Note: the PDK is modified. The flow below ran on ASAP7 with modified .lib files, in which the cells' delays, pin capacitances and power were randomly rescaled. The results are therefore not those of the original ASAP7. The other PDK files (.lef, .gds, wire RC) are unchanged.

### config.mk
export PLATFORM = asap7
export DESIGN_NAME = id_hazard_ctrl
export DESIGN_NICKNAME = d
export VERILOG_FILES = /design/src/rtl/hazard_pkg.sv /design/src/rtl/mul_wait_counter.sv /design/src/rtl/id_hazard_ctrl.sv
export SDC_FILE = /design/constraint.sdc
export NUM_CORES = 1
export LEC_CHECK = 0
export BUFFER_PORTS_ARGS = -buffer_cell BUFx3_ASAP7_75t_R
export CAP_MARGIN = 20
export CORE_AREA = 1 1 5.1 5.3
export CORNER = TC
export DETAILED_ROUTE_END_ITERATION = 7
export DIE_AREA = 0 0 6.1 6.3
export PLACE_DENSITY = 0.83
export SYNTH_ARGS = -nofsm -noshare
export SYNTH_HDL_FRONTEND = slang
export SYNTH_HIERARCHICAL = 1
export SYNTH_MINIMUM_KEEP_SIZE = 0
export SYNTH_SLANG_ARGS = --single-unit
export TC_NLDM_LIB_FILES = /design/modified/asap7sc7p5t_AO_RVT_TT_nldm_211120.lib /design/modified/asap7sc7p5t_INVBUF_RVT_TT_nldm_220122.lib /design/modified/asap7sc7p5t_OA_RVT_TT_nldm_211120.lib /design/modified/asap7sc7p5t_SIMPLE_RVT_TT_nldm_211120.lib /design/modified/asap7sc7p5t_SEQ_RVT_TT_nldm_220123.lib
### constraint.sdc
# times in ps, capacitances in fF
create_clock -name Clk -period 492 [get_ports Clk]
set_input_delay 73.8 -clock Clk [delete_from_list [all_inputs] [get_ports Clk]]
set_output_delay 73.8 -clock Clk [all_outputs]
set_load 1 [all_outputs]
### src/rtl/hazard_pkg.sv
// Shared hazard-control types and constants, also used by the EX multiplier.
package hazard_pkg;

  typedef enum logic {
    RUN      = 1'b0,
    MUL_WAIT = 1'b1
  } hz_state_t;

  localparam logic [4:0] REG_ZERO = 5'd0;
  localparam int MUL_LATENCY_DEFAULT = 3;

endpackage

### src/rtl/mul_wait_counter.sv
// Down-counter that tracks the remaining multiply occupancy.
// The zero flag is the terminal count that ends MUL_WAIT.
module mul_wait_counter #(
  parameter int CNT_W    = 4,
  parameter int LOAD_VAL = 1
) (
  input  logic Clk,
  input  logic Reset,
  input  logic load,
  input  logic dec,
  output logic cnt_zero
);

  logic [CNT_W-1:0] cnt;

  always_ff @(posedge Clk) begin
    if (Reset) begin
      cnt <= '0;
    end else if (load) begin
      cnt <= CNT_W'(LOAD_VAL);
    end else if (dec) begin
      cnt <= cnt - 1'b1;
    end
  end

  assign cnt_zero = (cnt == '0);

endmodule

### src/rtl/id_hazard_ctrl.sv
// Hazard controller ahead of ID/EX: load-use stall, multiply occupancy, branch flush.
// Optional stall/flush counters are enabled with HAZARD_STATS_EN.
//
// state    | meaning
// RUN      | normal issue; load-use and branch handled combinationally
// MUL_WAIT | multiply occupying EX; ID held and bubbles sent until count expires
module id_hazard_ctrl
  import hazard_pkg::*;
#(
  parameter int MUL_LATENCY = MUL_LATENCY_DEFAULT,
  parameter int CNT_W       = 4
) (
  input  logic       Clk,
  input  logic       Reset,
  input  logic       ID_Valid,
  input  logic [4:0] ID_Rs,
  input  logic [4:0] ID_Rt,
  input  logic       ID_UsesRs,
  input  logic       ID_UsesRt,
  input  logic       ID_IsMul,
  input  logic       EX_MemRead,
  input  logic [4:0] EX_WriteReg,
  input  logic       EX_BranchTaken,
  output logic       PCWrite,
  output logic       IFID_Write,
  output logic       IFID_Flush,
  output logic       IDEX_Bubble,
  output logic       MulBusy
`ifdef HAZARD_STATS_EN
  ,
  output logic [31:0] StallCycles,
  output logic [31:0] FlushCount
`endif
);

  localparam logic MUL_MULTI = (MUL_LATENCY > 1);
  localparam int   LOAD_VAL  = (MUL_LATENCY > 1) ? (MUL_LATENCY - 2) : 0;

  hz_state_t state, next_state;
  logic load_use, mul_issue, cnt_load, cnt_dec, cnt_zero;

  assign load_use = ID_Valid & EX_MemRead & (EX_WriteReg != REG_ZERO) &
                    ((ID_UsesRs & (ID_Rs == EX_WriteReg)) |
                     (ID_UsesRt & (ID_Rt == EX_WriteReg)));

  // A multiply killed by a branch or held by load-use must not start the wait.
  assign mul_issue = MUL_MULTI & ID_Valid & ID_IsMul & ~EX_BranchTaken & ~load_use;

  mul_wait_counter #(
    .CNT_W   (CNT_W),
    .LOAD_VAL(LOAD_VAL)
  ) u_mul_cnt (
    .Clk     (Clk),
    .Reset   (Reset),
    .load    (cnt_load),
    .dec     (cnt_dec),
    .cnt_zero(cnt_zero)
  );

  always_ff @(posedge Clk) begin
    if (Reset) state <= RUN;
    else       state <= next_state;
  end

  always_comb begin
    next_state  = state;
    cnt_load    = 1'b0;
    cnt_dec     = 1'b0;
    PCWrite     = 1'b1;
    IFID_Write  = 1'b1;
    IFID_Flush  = 1'b0;
    IDEX_Bubble = 1'b0;
    MulBusy     = (state == MUL_WAIT);

    case (state)
      RUN: begin
        if (mul_issue) begin
          next_state = MUL_WAIT;
          cnt_load   = 1'b1;
        end
      end
      MUL_WAIT: begin
        if (cnt_zero) next_state = RUN;
        else          cnt_dec    = 1'b1;
      end
      default: next_state = RUN;
    endcase

    if (EX_BranchTaken) begin
      IFID_Flush  = 1'b1;
      IDEX_Bubble = 1'b1;
    end else if (state == MUL_WAIT || load_use) begin
      PCWrite     = 1'b0;
      IFID_Write  = 1'b0;
      IDEX_Bubble = 1'b1;
    end

    if (Reset) begin
      PCWrite     = 1'b0;
      IFID_Write  = 1'b0;
      IFID_Flush  = 1'b1;
      IDEX_Bubble = 1'b1;
      MulBusy     = 1'b0;
    end
  end

`ifdef HAZARD_STATS_EN
  always_ff @(posedge Clk) begin
    if (Reset) begin
      StallCycles <= '0;
      FlushCount  <= '0;
    end else begin
      if (!PCWrite && StallCycles != 32'hFFFF_FFFF) StallCycles <= StallCycles + 1'b1;
      if (IFID_Flush && FlushCount != 32'hFFFF_FFFF) FlushCount <= FlushCount + 1'b1;
    end
  end
`endif

endmodule

### asap7_excerpts/config.mk
# Excerpt of asap7/config.mk
# The design's config.mk overrides what is set with ?=.
export DONT_USE_CELLS          = *x1p*_ASAP7* *xp*_ASAP7*
export DONT_USE_CELLS          += SDF* ICG*
export MIN_ROUTING_LAYER       ?= M2
export MIN_CLK_ROUTING_LAYER   ?= M4
export MAX_ROUTING_LAYER       ?= M7
### asap7_excerpts/tech.lef
# Excerpt of asap7/lef/asap7_tech_1x_201209.lef
LAYER M2
  TYPE ROUTING ;
  DIRECTION HORIZONTAL ;
  WIDTH 0.018 ;
  PITCH 0.045 0.036 ;
END M2
LAYER M3
  TYPE ROUTING ;
  DIRECTION VERTICAL ;
  PITCH 0.036 ;
  WIDTH 0.018 ;
END M3
LAYER M4
  TYPE ROUTING ;
  DIRECTION HORIZONTAL ;
  PITCH 0.048 ;
  WIDTH 0.024 ;
END M4
LAYER M5
  TYPE ROUTING ;
  DIRECTION VERTICAL ;
  PITCH 0.048 ;
  WIDTH 0.024 ;
END M5
LAYER M6
  TYPE ROUTING ;
  DIRECTION HORIZONTAL ;
  PITCH 0.064 ;
  WIDTH 0.032 ;
END M6
LAYER M7
  TYPE ROUTING ;
  DIRECTION VERTICAL ;
  PITCH 0.064 ;
  WIDTH 0.032 ;
  TYPE ROUTING ;
  DIRECTION VERTICAL ;
END M7
# Excerpt of asap7/lef/asap7sc7p5t_28_R_1x_220121a.lef
SITE asap7sc7p5t
  CLASS CORE ;
  SIZE 0.054 BY 0.270 ;
END asap7sc7p5t
### asap7_excerpts/setRC.tcl
# Excerpt of asap7/setRC.tcl
# kohm/um and fF/um, for estimates until the routed wires are extracted.
set_layer_rc -layer M2 -resistance 4.62311E-02 -capacitance 1.84542E-01
set_layer_rc -layer M3 -resistance 3.63251E-02 -capacitance 1.53955E-01
set_layer_rc -layer M4 -resistance 2.03083E-02 -capacitance 1.89434E-01
set_layer_rc -layer M5 -resistance 1.93005E-02 -capacitance 1.71593E-01
set_layer_rc -layer M6 -resistance 1.18619E-02 -capacitance 1.76146E-01
set_layer_rc -layer M7 -resistance 1.25311E-02 -capacitance 1.47030E-01
set_wire_rc -signal -resistance 3.23151E-02 -capacitance 1.73323E-01
set_wire_rc -clock -resistance 5.13971E-02 -capacitance 1.44549E-01
### asap7_excerpts/modified/cells.lib
/* modified .lib (not the original values) */
/* Excerpt of the modified library that the flow read. It holds, for a selection of cell families,
   the type with the most total area after synthesis of the first run. Some cells of the worst setup
   path after synthesis of the first run are included. Some of that path's arcs have their delay
   table, with only the index points near the path's slews and loads. Where several tables fit an
   arc's edges, the slowest sets its delay; tables that set no delay on this path are left out. The
   other tables are samples, cut to their first index points. All files have the units and
   conditions of the first. Everything else is left out. */
/* /design/modified/asap7sc7p5t_AO_RVT_TT_nldm_211120.lib (modified) */
library (asap7sc7p5t_AO_RVT_TT_nldm_211120) {
  delay_model : table_lookup;
  capacitive_load_unit (1,ff);
  leakage_power_unit : "1pW";
  time_unit : "1ps";
  voltage_unit : "1V";
  nom_voltage : 0.7;
  lu_table_template (delay_template_7x7_x1) {
    variable_1 : input_net_transition;
    variable_2 : total_output_net_capacitance;
  }
  cell (AOI22x1_ASAP7_75t_R) {
    area : 0.1458;
    leakage_power () {
      value : 98.7515;
    }
    pin (Y) {
      direction : output;
      function : "(!A1 * !B1) + (!A1 * !B2) + (!A2 * !B1) + (!A2 * !B2)";
      timing () {
        related_pin : "A1";
        timing_sense : negative_unate;
        timing_type : combinational;
        cell_rise (delay_template_7x7_x1) {
          index_1 ("5, 10, 20");
          index_2 ("0.72, 1.44");
          values ( \
            "19.2973, 23.9669", \
            "21.8167, 26.3728", \
            "27.1635, 31.752" \
          );
        }
      }
    }
    pin (A1) {
      direction : input;
      capacitance : 1.23194;
    }
    pin (A2) {
      direction : input;
      capacitance : 1.38629;
    }
    pin (B1) {
      direction : input;
      capacitance : 1.12407;
    }
    pin (B2) {
      direction : input;
      capacitance : 1.28955;
    }
  }
}
/* /design/modified/asap7sc7p5t_INVBUF_RVT_TT_nldm_220122.lib (modified) */
library (asap7sc7p5t_INVBUF_RVT_TT_nldm_211120) {
  lu_table_template (delay_template_7x7_x1) {
    variable_1 : input_net_transition;
    variable_2 : total_output_net_capacitance;
  }
  cell (BUFx2_ASAP7_75t_R) {
    area : 0.0729;
    leakage_power () {
      value : 65.4845;
    }
    pin (Y) {
      direction : output;
      function : "A";
      timing () {
        related_pin : "A";
        timing_sense : positive_unate;
        timing_type : combinational;
        cell_rise (delay_template_7x7_x1) {
          index_1 ("5, 10");
          index_2 ("1.44, 2.88, 5.76");
          values ( \
            "28.4509, 34.0212, 44.0589", \
            "31.4374, 36.8907, 47.1123" \
          );
        }
      }
    }
    pin (A) {
      direction : input;
      capacitance : 0.55565;
    }
  }
  cell (INVx1_ASAP7_75t_R) {
    area : 0.04374;
    leakage_power () {
      value : 21.9983;
    }
    pin (Y) {
      direction : output;
      function : "!A";
      timing () {
        related_pin : "A";
        timing_sense : negative_unate;
        timing_type : combinational;
        cell_rise (delay_template_7x7_x1) {
          index_1 ("5, 10");
          index_2 ("0.72, 1.44, 2.88");
          values ( \
            "7.80508, 11.1206, 17.6003", \
            "9.83028, 13.126, 19.5636" \
          );
        }
      }
    }
    pin (A) {
      direction : input;
      capacitance : 0.694319;
    }
  }
}
/* /design/modified/asap7sc7p5t_OA_RVT_TT_nldm_211120.lib (modified) */
library (asap7sc7p5t_OA_RVT_TT_nldm_211120) {
  lu_table_template (delay_template_7x7_x1) {
    variable_1 : input_net_transition;
    variable_2 : total_output_net_capacitance;
  }
  power_lut_template (power_template_7x7_x1) {
    variable_1 : input_transition_time;
    variable_2 : total_output_net_capacitance;
  }
  cell (OA21x2_ASAP7_75t_R) {
    area : 0.10206;
    leakage_power () {
      value : 110.25;
    }
    pin (Y) {
      direction : output;
      function : "(A1 * B) + (A2 * B)";
      timing () {
        related_pin : "A1";
        timing_sense : positive_unate;
        timing_type : combinational;
        cell_rise (delay_template_7x7_x1) {
          index_1 ("5, 10");
          index_2 ("1.44, 2.88, 5.76");
          values ( \
            "26.9247, 31.6323, 39.803", \
            "28.866, 33.5704, 41.7311" \
          );
        }
      }
      internal_power () {
        related_pin : "B";
        when : "(!A1 * A2)";
        rise_power (power_template_7x7_x1) {
          index_1 ("5, 10, 20");
          index_2 ("1.44, 2.88, 5.76");
          values ( \
            "0.291774, 0.305874, 0.32018", \
            "0.285554, 0.299229, 0.3139", \
            "0.278525, 0.284855, 0.300789" \
          );
        }
      }
    }
    pin (A1) {
      direction : input;
      capacitance : 0.538043;
    }
    pin (A2) {
      direction : input;
      capacitance : 0.567344;
    }
    pin (B) {
      direction : input;
      capacitance : 0.555474;
    }
  }
}
/* /design/modified/asap7sc7p5t_SIMPLE_RVT_TT_nldm_211120.lib (modified) */
library (asap7sc7p5t_SIMPLE_RVT_TT_nldm_211120) {
  lu_table_template (delay_template_7x7_x1) {
    variable_1 : input_net_transition;
    variable_2 : total_output_net_capacitance;
  }
  power_lut_template (power_template_7x7_x1) {
    variable_1 : input_transition_time;
    variable_2 : total_output_net_capacitance;
  }
  cell (AND2x4_ASAP7_75t_R) {
    area : 0.1458;
    pin (Y) {
      direction : output;
      function : "(A * B)";
      timing () {
        related_pin : "B";
        timing_sense : positive_unate;
        timing_type : combinational;
        cell_rise (delay_template_7x7_x1) {
          index_1 ("40, 80, 160");
          index_2 ("2.88, 5.76");
          values ( \
            "49.477, 55.8829", \
            "60.8562, 67.3255", \
            "75.6626, 82.484" \
          );
        }
      }
    }
    pin (A) {
      direction : input;
      capacitance : 1.21716;
    }
    pin (B) {
      direction : input;
      capacitance : 1.17384;
    }
  }
  cell (AND4x1_ASAP7_75t_R) {
    area : 0.10206;
    leakage_power () {
      value : 52.5128;
    }
    pin (Y) {
      direction : output;
      function : "(A * B * C * D)";
    }
    pin (A) {
      direction : input;
      capacitance : 0.707598;
    }
    pin (B) {
      direction : input;
      capacitance : 0.6575;
    }
    pin (C) {
      direction : input;
      capacitance : 0.653672;
    }
    pin (D) {
      direction : input;
      capacitance : 0.675657;
    }
  }
  cell (AND4x2_ASAP7_75t_R) {
    area : 0.11664;
    pin (Y) {
      direction : output;
      function : "(A * B * C * D)";
      timing () {
        related_pin : "B";
        timing_sense : positive_unate;
        timing_type : combinational;
        cell_fall (delay_template_7x7_x1) {
          index_1 ("40, 80");
          index_2 ("1.44, 2.88");
          values ( \
            "50.4301, 55.7422", \
            "64.9502, 70.7145" \
          );
        }
      }
    }
    pin (A) {
      direction : input;
      capacitance : 0.706981;
    }
    pin (B) {
      direction : input;
      capacitance : 0.655874;
    }
    pin (C) {
      direction : input;
      capacitance : 0.652933;
    }
    pin (D) {
      direction : input;
      capacitance : 0.673321;
    }
  }
  cell (NAND3x1_ASAP7_75t_R) {
    area : 0.16038;
    leakage_power () {
      value : 47.9643;
    }
    pin (Y) {
      direction : output;
      function : "(!A) + (!B) + (!C)";
      timing () {
        related_pin : "A";
        timing_sense : negative_unate;
        timing_type : combinational;
        cell_rise (delay_template_7x7_x1) {
          index_1 ("5, 10, 20");
          index_2 ("0.72, 1.44, 2.88");
          values ( \
            "10.4, 13.8158, 20.1858", \
            "12.1534, 15.5887, 21.976", \
            "15.7432, 19.3046, 25.5984" \
          );
        }
      }
    }
    pin (A) {
      direction : input;
      capacitance : 1.21597;
    }
    pin (B) {
      direction : input;
      capacitance : 1.18471;
    }
    pin (C) {
      direction : input;
      capacitance : 1.13552;
    }
  }
  cell (NOR2x1_ASAP7_75t_R) {
    area : 0.08748;
    leakage_power () {
      value : 54.1614;
    }
    pin (Y) {
      direction : output;
      function : "(!A * !B)";
      timing () {
        related_pin : "B";
        timing_sense : negative_unate;
        timing_type : combinational;
        cell_rise (delay_template_7x7_x1) {
          index_1 ("10, 20");
          index_2 ("1.44, 2.88, 5.76, 11.52");
          values ( \
            "16.8028, 24.2516, 39.0823, 68.7123", \
            "20.8893, 28.5424, 43.4236, 72.956" \
          );
        }
      }
    }
    pin (A) {
      direction : input;
      capacitance : 1.02139;
    }
    pin (B) {
      direction : input;
      capacitance : 1.03752;
    }
  }
  cell (OR2x2_ASAP7_75t_R) {
    area : 0.08748;
    leakage_power () {
      value : 64.58;
    }
    pin (Y) {
      direction : output;
      function : "(A) + (B)";
      timing () {
        related_pin : "A";
        timing_sense : positive_unate;
        timing_type : combinational;
        cell_rise (delay_template_7x7_x1) {
          index_1 ("5, 10");
          index_2 ("1.44, 2.88, 5.76");
          values ( \
            "20.5591, 24.3079, 31.0141", \
            "22.5194, 26.2859, 32.9952" \
          );
        }
      }
    }
    pin (A) {
      direction : input;
      capacitance : 0.557389;
    }
    pin (B) {
      direction : input;
      capacitance : 0.57284;
    }
  }
  cell (XNOR2x1_ASAP7_75t_R) {
    area : 0.17496;
    pin (Y) {
      direction : output;
      function : "(A * B) + (!A * !B)";
      timing () {
        related_pin : "B";
        timing_sense : positive_unate;
        timing_type : combinational;
        when : "A";
        cell_rise (delay_template_7x7_x1) {
          index_1 ("20, 40");
          index_2 ("0.72, 1.44");
          values ( \
            "45.4293, 49.4664", \
            "52.8576, 57.0718" \
          );
        }
      }
    }
    pin (A) {
      direction : input;
      capacitance : 1.398;
    }
    pin (B) {
      direction : input;
      capacitance : 1.39504;
    }
  }
  cell (XNOR2x2_ASAP7_75t_R) {
    area : 0.16038;
    leakage_power () {
      value : 172.672;
    }
    pin (Y) {
      direction : output;
      function : "(A * B) + (!A * !B)";
      internal_power () {
        related_pin : "B";
        when : "!A";
        rise_power (power_template_7x7_x1) {
          index_1 ("5, 10, 20");
          index_2 ("1.44, 2.88, 5.76");
          values ( \
            "0.93531, 0.95028, 0.964991", \
            "0.927748, 0.942098, 0.95627", \
            "0.916613, 0.930963, 0.945941" \
          );
        }
      }
    }
    pin (A) {
      direction : input;
      capacitance : 0.894843;
    }
    pin (B) {
      direction : input;
      capacitance : 0.86512;
    }
  }
}
/* /design/modified/asap7sc7p5t_SEQ_RVT_TT_nldm_220123.lib (modified) */
library (asap7sc7p5t_SEQ_RVT_TT_nldm_220123) {
  lu_table_template (delay_template_7x7) {
    variable_1 : input_net_transition;
    variable_2 : total_output_net_capacitance;
  }
  power_lut_template (passive_power_template_7x1) {
    variable_1 : input_transition_time;
  }
  cell (DFFHQNx1_ASAP7_75t_R) {
    area : 0.2916;
    leakage_power () {
      value : 80.4079;
    }
    pin (QN) {
      direction : output;
      function : "IQN";
      timing () {
        related_pin : "CLK";
        timing_sense : non_unate;
        timing_type : rising_edge;
        cell_fall (delay_template_7x7) {
          index_1 ("5, 10");
          index_2 ("2.88, 5.76, 11.52");
          values ( \
            "104.332, 126.327, 162.845", \
            "107.409, 129.404, 165.913" \
          );
        }
      }
    }
    pin (CLK) {
      direction : input;
      capacitance : 0.484231;
      internal_power () {
        when : "(!D * !QN)";
        fall_power (passive_power_template_7x1) {
          index_1 ("5, 10, 20");
          values ( \
            "1.08455, 1.07807, 1.06692" \
          );
        }
      }
    }
    pin (D) {
      direction : input;
      capacitance : 0.569998;
    }
    ff (IQN,IQNN) {
      clocked_on : "CLK";
      next_state : "!D";
    }
  }
}
# results with the modified .lib
# The excerpt's cells in the synthesized netlist of the first run
# synth_cell_usage
cell	count	total_area_um2
XNOR2x2	11	1.764
DFFHQNx1	5	1.458
OA21x2	6	0.612
NOR2x1	4	0.350
AND4x1	3	0.306
AND4x2	2	0.233
OR2x2	2	0.175
XNOR2x1	1	0.175
NAND3x1	1	0.160
AND2x4	1	0.146
AOI22x1	1	0.146
INVx1	3	0.131
BUFx2	1	0.073
other types (8)	10	1.064
all cells	51	6.794

# Slew, load and delay along the worst setup path after synthesis of the first run
# No wires, ideal clock.
# synth_launch
path_type	register -> register
launch_clock_arrival_ps	0.0
# synth_arcs
cell	arc	edges	input_slew_ps	fanout	output_load_fF	arc_delay_ps	t_out_ps
DFFHQNx1	CLK to QN	rise to fall	0.0	5	4.10	110.6	110.6
AND4x2	B to Y	fall to fall	75.6	1	1.04	61.7	172.3
NOR2x1	B to Y	fall to rise	17.5	5	3.75	31.9	204.3
AND4x2	C to Y	rise to rise	61.9	2	1.95	81.7	286.0
XNOR2x1	B to Y	rise to rise	35.9	1	1.17	54.0	339.9
AND2x4	B to Y	rise to rise	55.4	1	0.57	48.7	388.6
# synth_capture
arrival_time_ps	388.6
required_time_ps	455.3
setup_slack_ps	66.7

# results with the modified .lib
==> flow_summary.rst, run 1 <==
.. list-table::
   :header-rows: 1

   * - Metric
     - Value
   * - Max-slew violation total from the final report
     - 0
   * - PostCTS Resize Cnt
     - 0
   * - Layout cell share with drive strength beyond 1
     - 70.73%
   * - Final antenna-violating net count
     - 0
   * - Share of the synthesized area in the top cell type
     - 25.97%
   * - Final HPWL DP
     - 117.5 microns
   * - Post-Synthesis Net Count
     - 74
   * - Number of buffers inserted by hold repair at cts
     - 0
   * - Slew HR
     - 68.01%
   * - Wire length on M2
     - 34 microns
   * - Count of buffers inserted at the top-level ports
     - 27
   * - CTS tree
     - built
   * - Post-route fraction of the period consumed by the critical path
     - 85.67%
   * - Remaining DRCs
     - 0
   * - Via count of the first global-routing pass
     - 595
   * - Setup fix buffers added after clock tree synthesis
     - 0
   * - Via density per instance
     - 4.848
   * - Number of buffers on the longest clock path
     - 2
   * - First-pass GRT wire length
     - 211 microns
   * - Clock skew after layout
     - 3.106 ps
   * - Area grow syn2layout
     - 52.15%
   * - Core footprint
     - 16.40 sq um
   * - Router iterations before antenna repair
     - 2
   * - Cell area power density
     - 6505 nW/um^2
   * - Routed length on M3
     - 53 microns
   * - Area of the mapped netlist
     - 6.794 sq um
   * - Initial drt markers
     - 5
   * - Classification of the worst-slack hold path
     - input pin to flip-flop
   * - Number of buffers created by CTS
     - 3
   * - Synth warn
     - 33
   * - Library cell occupying the most area in the post-synthesis netlist
     - XNOR2x2
   * - Setup repair after global routing missed its margin
     - false
   * - Setup Viol. Count Final
     - 0
   * - Routability-driven placement congestion ratio
     - 0.4893
   * - Data required time at the worst endpoint
     - 535 ps
   * - Reg2Reg Depth
     - 5
   * - Critical setup path kind
     - flip-flop to flip-flop
   * - Worst-path maximum fanout
     - 5
   * - Hold Path Depth
     - 3
   * - Post-synthesis cell count
     - 51
   * - F_max
     - 2.372 GHz
   * - Final hold violation count
     - 0
   * - Kind of end point of the critical path
     - flip-flop
   * - Peak ir drop on the vdd network
     - 3.319 mV
   * - Arr. time, crit path
     - 464 ps
   * - Post-layout nets
     - 106
   * - Average size of a mapped cell
     - 0.1332 sq um
   * - Unique cell type count in the Yosys netlist
     - 21
   * - Largest net degree at the start of global routing
     - 7
   * - Number of maximum-capacitance violations
     - 0
   * - Vias after detailed routing
     - 543
   * - Detailed-route wire length per cell
     - 1.116 microns
   * - Number of top-level pins
     - 28
   * - CTS HTree Levels
     - 1
   * - Sinks on Clock Net
     - 5
   * - Flip-flop and latch count after synthesis
     - 5
   * - CTS clk-pin slew, worst paths
     - 20 ps
   * - Post-Place Worst Slack
     - 64.34 ps
   * - Min Tclk post-route
     - 421.5 ps
   * - DIE HEIGHT
     - 6.300 microns
   * - Main area contributors after synthesis
     - XNOR2x2 26%, DFFHQNx1 21%, OA21x2 9.0%, NOR2x1 5.2%, AND4x1 4.5%
   * - Effective utilization at floorplan
     - 41.42%
   * - Die boundary width
     - 6.100 microns
   * - Clock network latency to the later pin of the worst-skew pair
     - 62 ps
   * - Most used cells in the layout excluding fill and tap cells
     - 28 x BUFx3, 11 x XNOR2x2, 6 x OA21x2
   * - Final-layout setup total negative slack
     - 0 ps
   * - Actual slew at the worst max-slew pin
     - 102.4 ps
   * - Total number of placement rows
     - 15
   * - Outcome
     - finished clean
   * - Cell chosen for the clock root
     - BUFx2
   * - Fraction of the yosys area taken by sequential cells
     - 21.46%
   * - GRT overflow
     - 0
   * - Worst-case setup margin in the final layout
     - 70.48 ps
   * - Critical Path Start Type
     - flip-flop
   * - Most common cell after layout, fill and taps aside
     - BUFx3
   * - Die ar.
     - 38.43 sq um
   * - Total routing usage reported by global routing
     - 4.386%
   * - DRT Wirelength
     - 125 microns
   * - Leakage
     - 5.060 nW
   * - M4 WL post-DR
     - 26 microns
   * - Antenna diode count
     - 0
-- layout make-up --
class                   count  area [sq um]
fillers                    86         6.065
multi-input cells          42         5.132
repair buffers             28         2.449
flip-flops and latches      5         1.458
well taps                  30        0.8748
clock buffers               4        0.2916
inverters                   3        0.1312
-- critical path, cell delays in order, from the launching register on --
cell and delay [ps]:
DFFHQNx1 119, AND4x2 59, NOR2x1 34, AND4x2 85, XNOR2x1 55, AND2x4 49
-- cells by family (layout without fill, tap and decap cells) --
group	Yosys count	after routing	synth area share [%]
buf+inv	4	35	3.004
flops	5	5	21.46
simple gates	19	19	28.97
compound gates	11	11	18.03
xor+xnor	12	12	28.54
-- per-stage QoR --
| step | utilization [%] | cells | hold WS [ps] | cell area (sq um) | power, W |
|---|---|---|---|---|---|
| finish | 63.02 | 112 | 42.37 | 10.34 | 0.00006725 |
| global route | 63.02 | 112 | 40.42 | 10.34 | 0.00006872 |
| CTS | 63.02 | 112 | 40.84 | 10.34 | 0.00006767 |
| detailed placement | 61.24 | 108 | 115.8 | 10.05 | 0.00004841 |
| global placement | 61.24 | 108 | 115.7 | 10.05 | 0.00004829 |
| floorplan | - | 51 | 79.57 | 6.794 | 0.00003824 |
-- final timing paths --
check / start / end / slack (ps)
worst max-delay path: u_mul_cnt/cnt[1] / u_mul_cnt/cnt[3] / 70
worst min-delay path: Reset / u_mul_cnt/cnt[0] / 42
worst max register to register: u_mul_cnt/cnt[1] / u_mul_cnt/cnt[3] / 70
worst min register to register: u_mul_cnt/cnt[2] / u_mul_cnt/cnt[2] / 135
-- report_power, final --
group / internal (W) / leakage [nW] / total [W] / switching, W
sequential: 0.0000239 / 0.386 / 0.0000244 / 0.000000519
combinational: 0.0000179 / 4.54 / 0.0000230 / 0.00000512
clock: 0.0000150 / 0.131 / 0.0000198 / 0.00000480
-- sequential cells by signal, indices dropped and copies added (netlist names) --
register       flops
u_mul_cnt/cnt      4
state              1
-- synth_stat cells, drive strengths merged --
library cell and number:
AO22 1, AND5 1, NAND3 1, AO21 1, OR5 1, AOI22 1, INV 3, AND3 2
NOR2 4, AND2 3, OR2 2, AND4 5, XNOR2 12, DFFHQN 5, OAI21 1, BUF 1
OA21 6, AOI21 1
-- layer usage --
| metal | vias to the layer above | share of wire [%] | track usage, % |
|---|---|---|---|
| M1 | 241 | - | - |
| M2 | 256 | 27 | 6.250 |
| M7 | - | 0 | 0 |
| M3 | 37 | 42 | 7.974 |
| M5 | 0 | 8.0 | 2.503 |
| M4 | 9 | 21 | 5.275 |
| M6 | 0 | 0 | 0 |
No activity file was read; power rests on OpenSTA's default activity.
==> inputs of run 2 (changes only) <==
--- a/config.mk
+++ b/config.mk
@@ -11,7 +11,7 @@
 export CORNER = TC
 export DETAILED_ROUTE_END_ITERATION = 7
 export DIE_AREA = 0 0 6.1 6.3
-export PLACE_DENSITY = 0.83
+export PLACE_DENSITY = 0.71
 export SYNTH_ARGS = -nofsm -noshare
 export SYNTH_HDL_FRONTEND = slang
 export SYNTH_HIERARCHICAL = 1
# results with the modified .lib
==> run 2 against run 1 <==
Die area did not move. Worst setup slack got worse by 3.7 ps. Power rose by 0.58%. Highest routed layer unchanged. Worst hold slack got worse by 2.3 ps. Critical path type unchanged. Cell area did not move. Global-route usage rose by 0.38 points. Clock skew rose by 0.60 ps.
==> flow_summary.rst, run 2 (synthesis gave the netlist of run 1 again) <==
.. list-table::
   :header-rows: 1

   * - Metric
     - Value
   * - Kind of end point of the critical path
     - flip-flop
   * - Registers with the most flip-flops
     - u_mul_cnt/cnt x4, state x1
   * - Critical setup path kind
     - flip-flop to flip-flop
   * - Setup fix buffers added after clock tree synthesis
     - 0
   * - Initial drt markers
     - 2
   * - F_max
     - 2.352 GHz
   * - Arr. time, crit path
     - 470 ps
   * - PostCTS Resize Cnt
     - 0
   * - Final HPWL DP
     - 122.5 microns
   * - Core footprint
     - 16.40 sq um
   * - Count of buffers inserted at the top-level ports
     - 27
   * - Post-Place Worst Slack
     - 60.44 ps
   * - Detailed-route wire length per cell
     - 1.161 microns
   * - Number of buffers on the longest clock path
     - 2
   * - Die boundary width
     - 6.100 microns
   * - Number of buffers inserted by hold repair at cts
     - 0
   * - Total routing usage reported by global routing
     - 4.768%
   * - Setup crit end
     - u_mul_cnt/cnt[3]
   * - Largest register FFs
     - 4
   * - Remaining DRCs
     - 0
   * - Reg2Reg Depth
     - 5
   * - Via count of the first global-routing pass
     - 598
   * - Fin cells
     - 112
   * - Vias after detailed routing
     - 543
   * - Largest net degree at the start of global routing
     - 7
   * - Effective utilization at floorplan
     - 41.42%
   * - Peak ir drop on the vdd network
     - 2.639 mV
   * - Total number of placement rows
     - 15
   * - Worst R2R Start
     - u_mul_cnt/cnt[1]
   * - Setup repair after global routing missed its margin
     - false
   * - Data required time at the worst endpoint
     - 537 ps
   * - DRT Wirelength
     - 130 microns
   * - Clock skew after layout
     - 3.710 ps
   * - Routability-driven placement congestion ratio
     - 0.4907
   * - Reg-to-reg setup timing slack
     - 67 ps
   * - First-pass GRT wire length
     - 229 microns
   * - Final antenna-violating net count
     - 0
   * - Die ar.
     - 38.43 sq um
   * - CTS HTree Levels
     - 1
   * - Clock network latency to the later pin of the worst-skew pair
     - 64 ps
   * - Sinks on Clock Net
     - 5
   * - Number of top-level pins
     - 28
   * - Post-layout nets
     - 106
   * - Layout cell share with drive strength beyond 1
     - 70.73%
   * - Final-layout setup total negative slack
     - 0 ps
   * - Endpoint of the lowest-slack register-to-register path
     - u_mul_cnt/cnt[3]
   * - Setup Viol. Count Final
     - 0
   * - Area grow syn2layout
     - 52.15%
   * - Top register by number of flip-flops
     - u_mul_cnt/cnt
   * - Antenna diode count
     - 0
   * - Worst-case setup margin in the final layout
     - 66.76 ps
   * - Via density per instance
     - 4.848
   * - Cell area power density
     - 6543 nW/um^2
   * - Final-layout fill cell count
     - 89
   * - CTS tree
     - built
   * - Router iterations before antenna repair
     - 2
   * - Min Tclk post-route
     - 425.2 ps
   * - Number of maximum-capacitance violations
     - 0
   * - Most common cell after layout, fill and taps aside
     - BUFx3
   * - CTS clk-pin slew, worst paths
     - 22 ps
   * - Worst-path maximum fanout
     - 5
   * - Critical path startpoint
     - u_mul_cnt/cnt[1]
   * - Number of buffers created by CTS
     - 3
   * - Post-route fraction of the period consumed by the critical path
     - 86.43%
   * - Most used cells in the layout excluding fill and tap cells
     - 28 x BUFx3, 11 x XNOR2x2, 6 x OA21x2
   * - DIE HEIGHT
     - 6.300 microns
   * - Critical Path Start Type
     - flip-flop
   * - Leakage
     - 5.060 nW
   * - Actual slew at the worst max-slew pin
     - 99.15 ps
   * - Outcome
     - finished clean
   * - Inst Count DP
     - 108
   * - Cell chosen for the clock root
     - BUFx2
   * - GRT overflow
     - 0
   * - Classification of the worst-slack hold path
     - input pin to flip-flop
   * - Slew HR
     - 69.01%
   * - Max-slew violation total from the final report
     - 0
   * - Final hold violation count
     - 0
[run 2: critical path, cell delays in order, from the launching register on]
cell	delay (ps)
DFFHQNx1	120
AND4x2	60
NOR2x1	34
AND4x2	85
XNOR2x1	57
AND2x4	51
[run 2: metal layers]
layer	share of wire, %	wire length, microns	global-route usage, %	vias up
M7	0	0	0	-
M6	0	0	0	0
M5	5.4	7	2.503	0
M4	17	22	4.702	10
M3	46	60	8.788	36
M2	31	40	7.763	256
M1	-	-	-	241
[run 2: area by class of cell]
cell class	instances	area, sq um	share of cell area [%]
flip-flops and latches	5	1.458	14.10
multi-input cells	42	5.132	49.65
repair buffers	28	2.449	23.70
clock buffers	4	0.2916	2.821
inverters	3	0.1312	1.269
well taps	30	0.8748	8.463
[run 2: where the power goes]
part | switching [W] | internal, W
registers | 0.000000506 | 0.0000238
logic | 0.00000515 | 0.0000179
clock network | 0.00000520 | 0.0000150
[run 2: worst min-delay path by stage]
stage / from / to / cells past startpoint
final: Reset / u_mul_cnt/cnt[0] / 3
after global routing: Reset / u_mul_cnt/cnt[0] / 3
after CTS: Reset / u_mul_cnt/cnt[0] / 3
after detailed placement: Reset / u_mul_cnt/cnt[0] / 3
after global placement: Reset / u_mul_cnt/cnt[0] / 3
after floorplan: Reset / u_mul_cnt/cnt[0] / 2
[run 2: stage by stage]
stage	hold slack, ps	instance area, sq um	total power (W)	util [%]
after global placement	116.0	10.05	0.00004838	61.24
after floorplan	79.57	6.794	0.00003824	-
after CTS	40.75	10.34	0.00006783	63.02
final	40.05	10.34	0.00006764	63.02
after detailed placement	116.0	10.05	0.00004845	61.24
after global routing	39.94	10.34	0.00006897	63.02
==> inputs of run 3 (changes only) <==
--- a/config.mk
+++ b/config.mk
@@ -12,6 +12,7 @@
 export DETAILED_ROUTE_END_ITERATION = 7
 export DIE_AREA = 0 0 6.1 6.3
 export PLACE_DENSITY = 0.71
+export REMOVE_ABC_BUFFERS = 1
 export SYNTH_ARGS = -nofsm -noshare
 export SYNTH_HDL_FRONTEND = slang
 export SYNTH_HIERARCHICAL = 1
# results with the modified .lib
==> run 3 against run 2 <==
First-iteration DRC count down 100%. Die area stayed put. Clock power hardly changed. Maximum frequency hardly changed. Worst hold slack gained 1.9 ps. Critical path depth unchanged. Routed wire length is 5.4% higher. Critical path type unchanged. Utilization unchanged. Via count increased by 4.8%. Combinational power hardly changed.
==> flow_summary.rst, run 3 (synthesis gave the netlist of run 1 again) <==
.. list-table::
   :header-rows: 1

   * - Metric
     - Value
   * - Worst-path maximum fanout
     - 5
   * - Post-layout nets
     - 106
   * - Clock network latency to the later pin of the worst-skew pair
     - 63 ps
   * - Die ar.
     - 38.43 sq um
   * - Number of top-level pins
     - 28
   * - Clock skew after layout
     - 2.861 ps
   * - Top register by number of flip-flops
     - u_mul_cnt/cnt
   * - Die boundary width
     - 6.100 microns
   * - Final hold violation count
     - 0
   * - Number of buffers inserted by hold repair at cts
     - 0
   * - Kind of cell with the highest combined delay on the critical path
     - simple AND/OR/NAND/NOR gates
   * - Number of maximum-capacitance violations
     - 0
   * - Via count of the first global-routing pass
     - 612
   * - Number of buffers created by CTS
     - 3
   * - Cell area power density
     - 6541 nW/um^2
   * - Hold Path Depth
     - 3
   * - Leakage
     - 5.060 nW
   * - Critical setup path kind
     - flip-flop to flip-flop
   * - Endpoint of the lowest-slack register-to-register path
     - u_mul_cnt/cnt[3]
   * - Total number of placement rows
     - 15
   * - Outcome
     - finished clean
   * - Cell Chain, Critical Path
     - AND4x2, NOR2x1, AND4x2, XNOR2x1, AND2x4
   * - Slew HR
     - 67.38%
   * - Remaining DRCs
     - 0
   * - Cell chosen for the clock root
     - BUFx2
   * - Effective utilization at floorplan
     - 41.42%
   * - Critical Path Start Type
     - flip-flop
   * - Fin cells
     - 112
   * - Number of buffers on the longest clock path
     - 2
   * - Reg2Reg Depth
     - 5
   * - Total routing usage reported by global routing
     - 4.902%
   * - CTS clk-pin slew, worst paths
     - 21 ps
   * - Routability-driven placement congestion ratio
     - 0.4877
   * - Initial drt markers
     - 0
   * - Via density per instance
     - 5.080
   * - Inst Count DP
     - 108
   * - Min-Delay Endpoint
     - u_mul_cnt/cnt[0]
   * - Worst Hold Launch
     - Reset
   * - Most used cells in the layout excluding fill and tap cells
     - 28 x BUFx3, 11 x XNOR2x2, 6 x OA21x2
   * - Setup Viol. Count Final
     - 0
   * - Data required time at the worst endpoint
     - 536 ps
   * - Count of buffers inserted at the top-level ports
     - 27
   * - Sinks on Clock Net
     - 5
   * - CP max stage cell
     - DFFHQNx1
   * - Min Tclk post-route
     - 425.5 ps
   * - Final-layout setup total negative slack
     - 0 ps
   * - Router iterations before antenna repair
     - 1
   * - Layout cell share with drive strength beyond 1
     - 70.73%
   * - Detailed-route wire length per cell
     - 1.223 microns
   * - Area grow syn2layout
     - 52.15%
   * - Max-slew violation total from the final report
     - 0
   * - PostCTS Resize Cnt
     - 0
   * - Largest net degree at the start of global routing
     - 7
   * - Most common cell on crit path
     - AND4x2
   * - Final antenna-violating net count
     - 0
   * - Largest register FFs
     - 4
   * - Reg-to-reg setup timing slack
     - 66 ps
   * - DIE HEIGHT
     - 6.300 microns
   * - Setup repair after global routing missed its margin
     - false
   * - Classification of the worst-slack hold path
     - input pin to flip-flop
   * - Actual slew at the worst max-slew pin
     - 104.4 ps
   * - Core footprint
     - 16.40 sq um
   * - Critical path buffer and inverter count
     - 0
   * - Worst R2R Start
     - u_mul_cnt/cnt[1]
   * - Worst stage delay on the critical path
     - 121 ps
   * - GRT overflow
     - 0
   * - CTS tree
     - built
   * - Setup fix buffers added after clock tree synthesis
     - 0
   * - CTS HTree Levels
     - 1
   * - Registers with the most flip-flops
     - u_mul_cnt/cnt x4, state x1
   * - Kind of end point of the critical path
     - flip-flop
   * - Post-route fraction of the period consumed by the critical path
     - 86.49%
   * - F_max
     - 2.350 GHz
   * - Vias after detailed routing
     - 569
   * - Most common cell after layout, fill and taps aside
     - BUFx3
   * - Final HPWL DP
     - 121.3 microns
   * - Arr. time, crit path
     - 470 ps
   * - First-pass GRT wire length
     - 235 microns
   * - Peak ir drop on the vdd network
     - 3.097 mV
   * - DRT Wirelength
     - 137 microns
   * - Antenna diode count
     - 0
## run 3: cell counts in the layout (fill, tap and decap cells not counted)
No cell type changed its count.
## run 3: worst max-delay path by stage
stage | startpoint | to | slack [ps] | cells after the start
2_1_floorplan | u_mul_cnt/cnt[0] | u_mul_cnt/cnt[3] | 67 | 5
3_5_place_dp | u_mul_cnt/cnt[1] | u_mul_cnt/cnt[3] | 67 | 5
4_1_cts | u_mul_cnt/cnt[1] | u_mul_cnt/cnt[3] | 67 | 5
3_3_place_gp | u_mul_cnt/cnt[1] | u_mul_cnt/cnt[3] | 71 | 5
6_report | u_mul_cnt/cnt[1] | u_mul_cnt/cnt[3] | 66 | 5
5_1_grt | u_mul_cnt/cnt[1] | u_mul_cnt/cnt[3] | 58 | 5
## run 3: per-stage QoR
| stage | hold WS, ps | utilization [%] | worst slack [ps] | cell area (sq um) | power, W |
|---|---|---|---|---|---|
| 2_1_floorplan | 79.57 | - | 66.67 | 6.721 | 0.00003796 |
| 3_3_place_gp | 116.1 | 61.24 | 71.34 | 10.05 | 0.00004840 |
| 4_1_cts | 41.68 | 63.02 | 67.31 | 10.34 | 0.00006789 |
| 3_5_place_dp | 116.2 | 61.24 | 66.68 | 10.05 | 0.00004852 |
| 5_1_grt | 42.34 | 63.02 | 58.22 | 10.34 | 0.00006886 |
| 6_report | 41.95 | 63.02 | 66.47 | 10.34 | 0.00006762 |
## run 3: final cells by class
cell class	count	area [sq um]
fill	105	6.065
multi-input combinational	42	5.132
timing repair buffer	28	2.449
sequential	5	1.458
tap	30	0.8748
clock buffer	4	0.2916
inverter	3	0.1312
## run 3: worst min-delay path, delay by kind of cell
kind                   cells  cell delay, ps
AOI/OAI and AO/OA          1              21
buffers and inverters      2              37
## run 3: metal layers
metal | wire length, microns | share of wire [%] | global-route usage (%) | vias to the layer above
M3 | 58 | 42 | 8.625 | 41
M6 | 0 | 0 | 0 | 0
M2 | 47 | 34 | 8.367 | 280
M7 | 0 | 0 | 0 | -
M4 | 23 | 17 | 4.931 | 8
M1 | - | - | - | 240
M5 | 8 | 5.8 | 2.612 | 0
## run 3: where the power goes
group	internal, W	total [W]	switching (W)
clock network	0.0000150	0.0000201	0.00000508
registers	0.0000239	0.0000244	0.000000535
logic	0.0000179	0.0000231	0.00000521
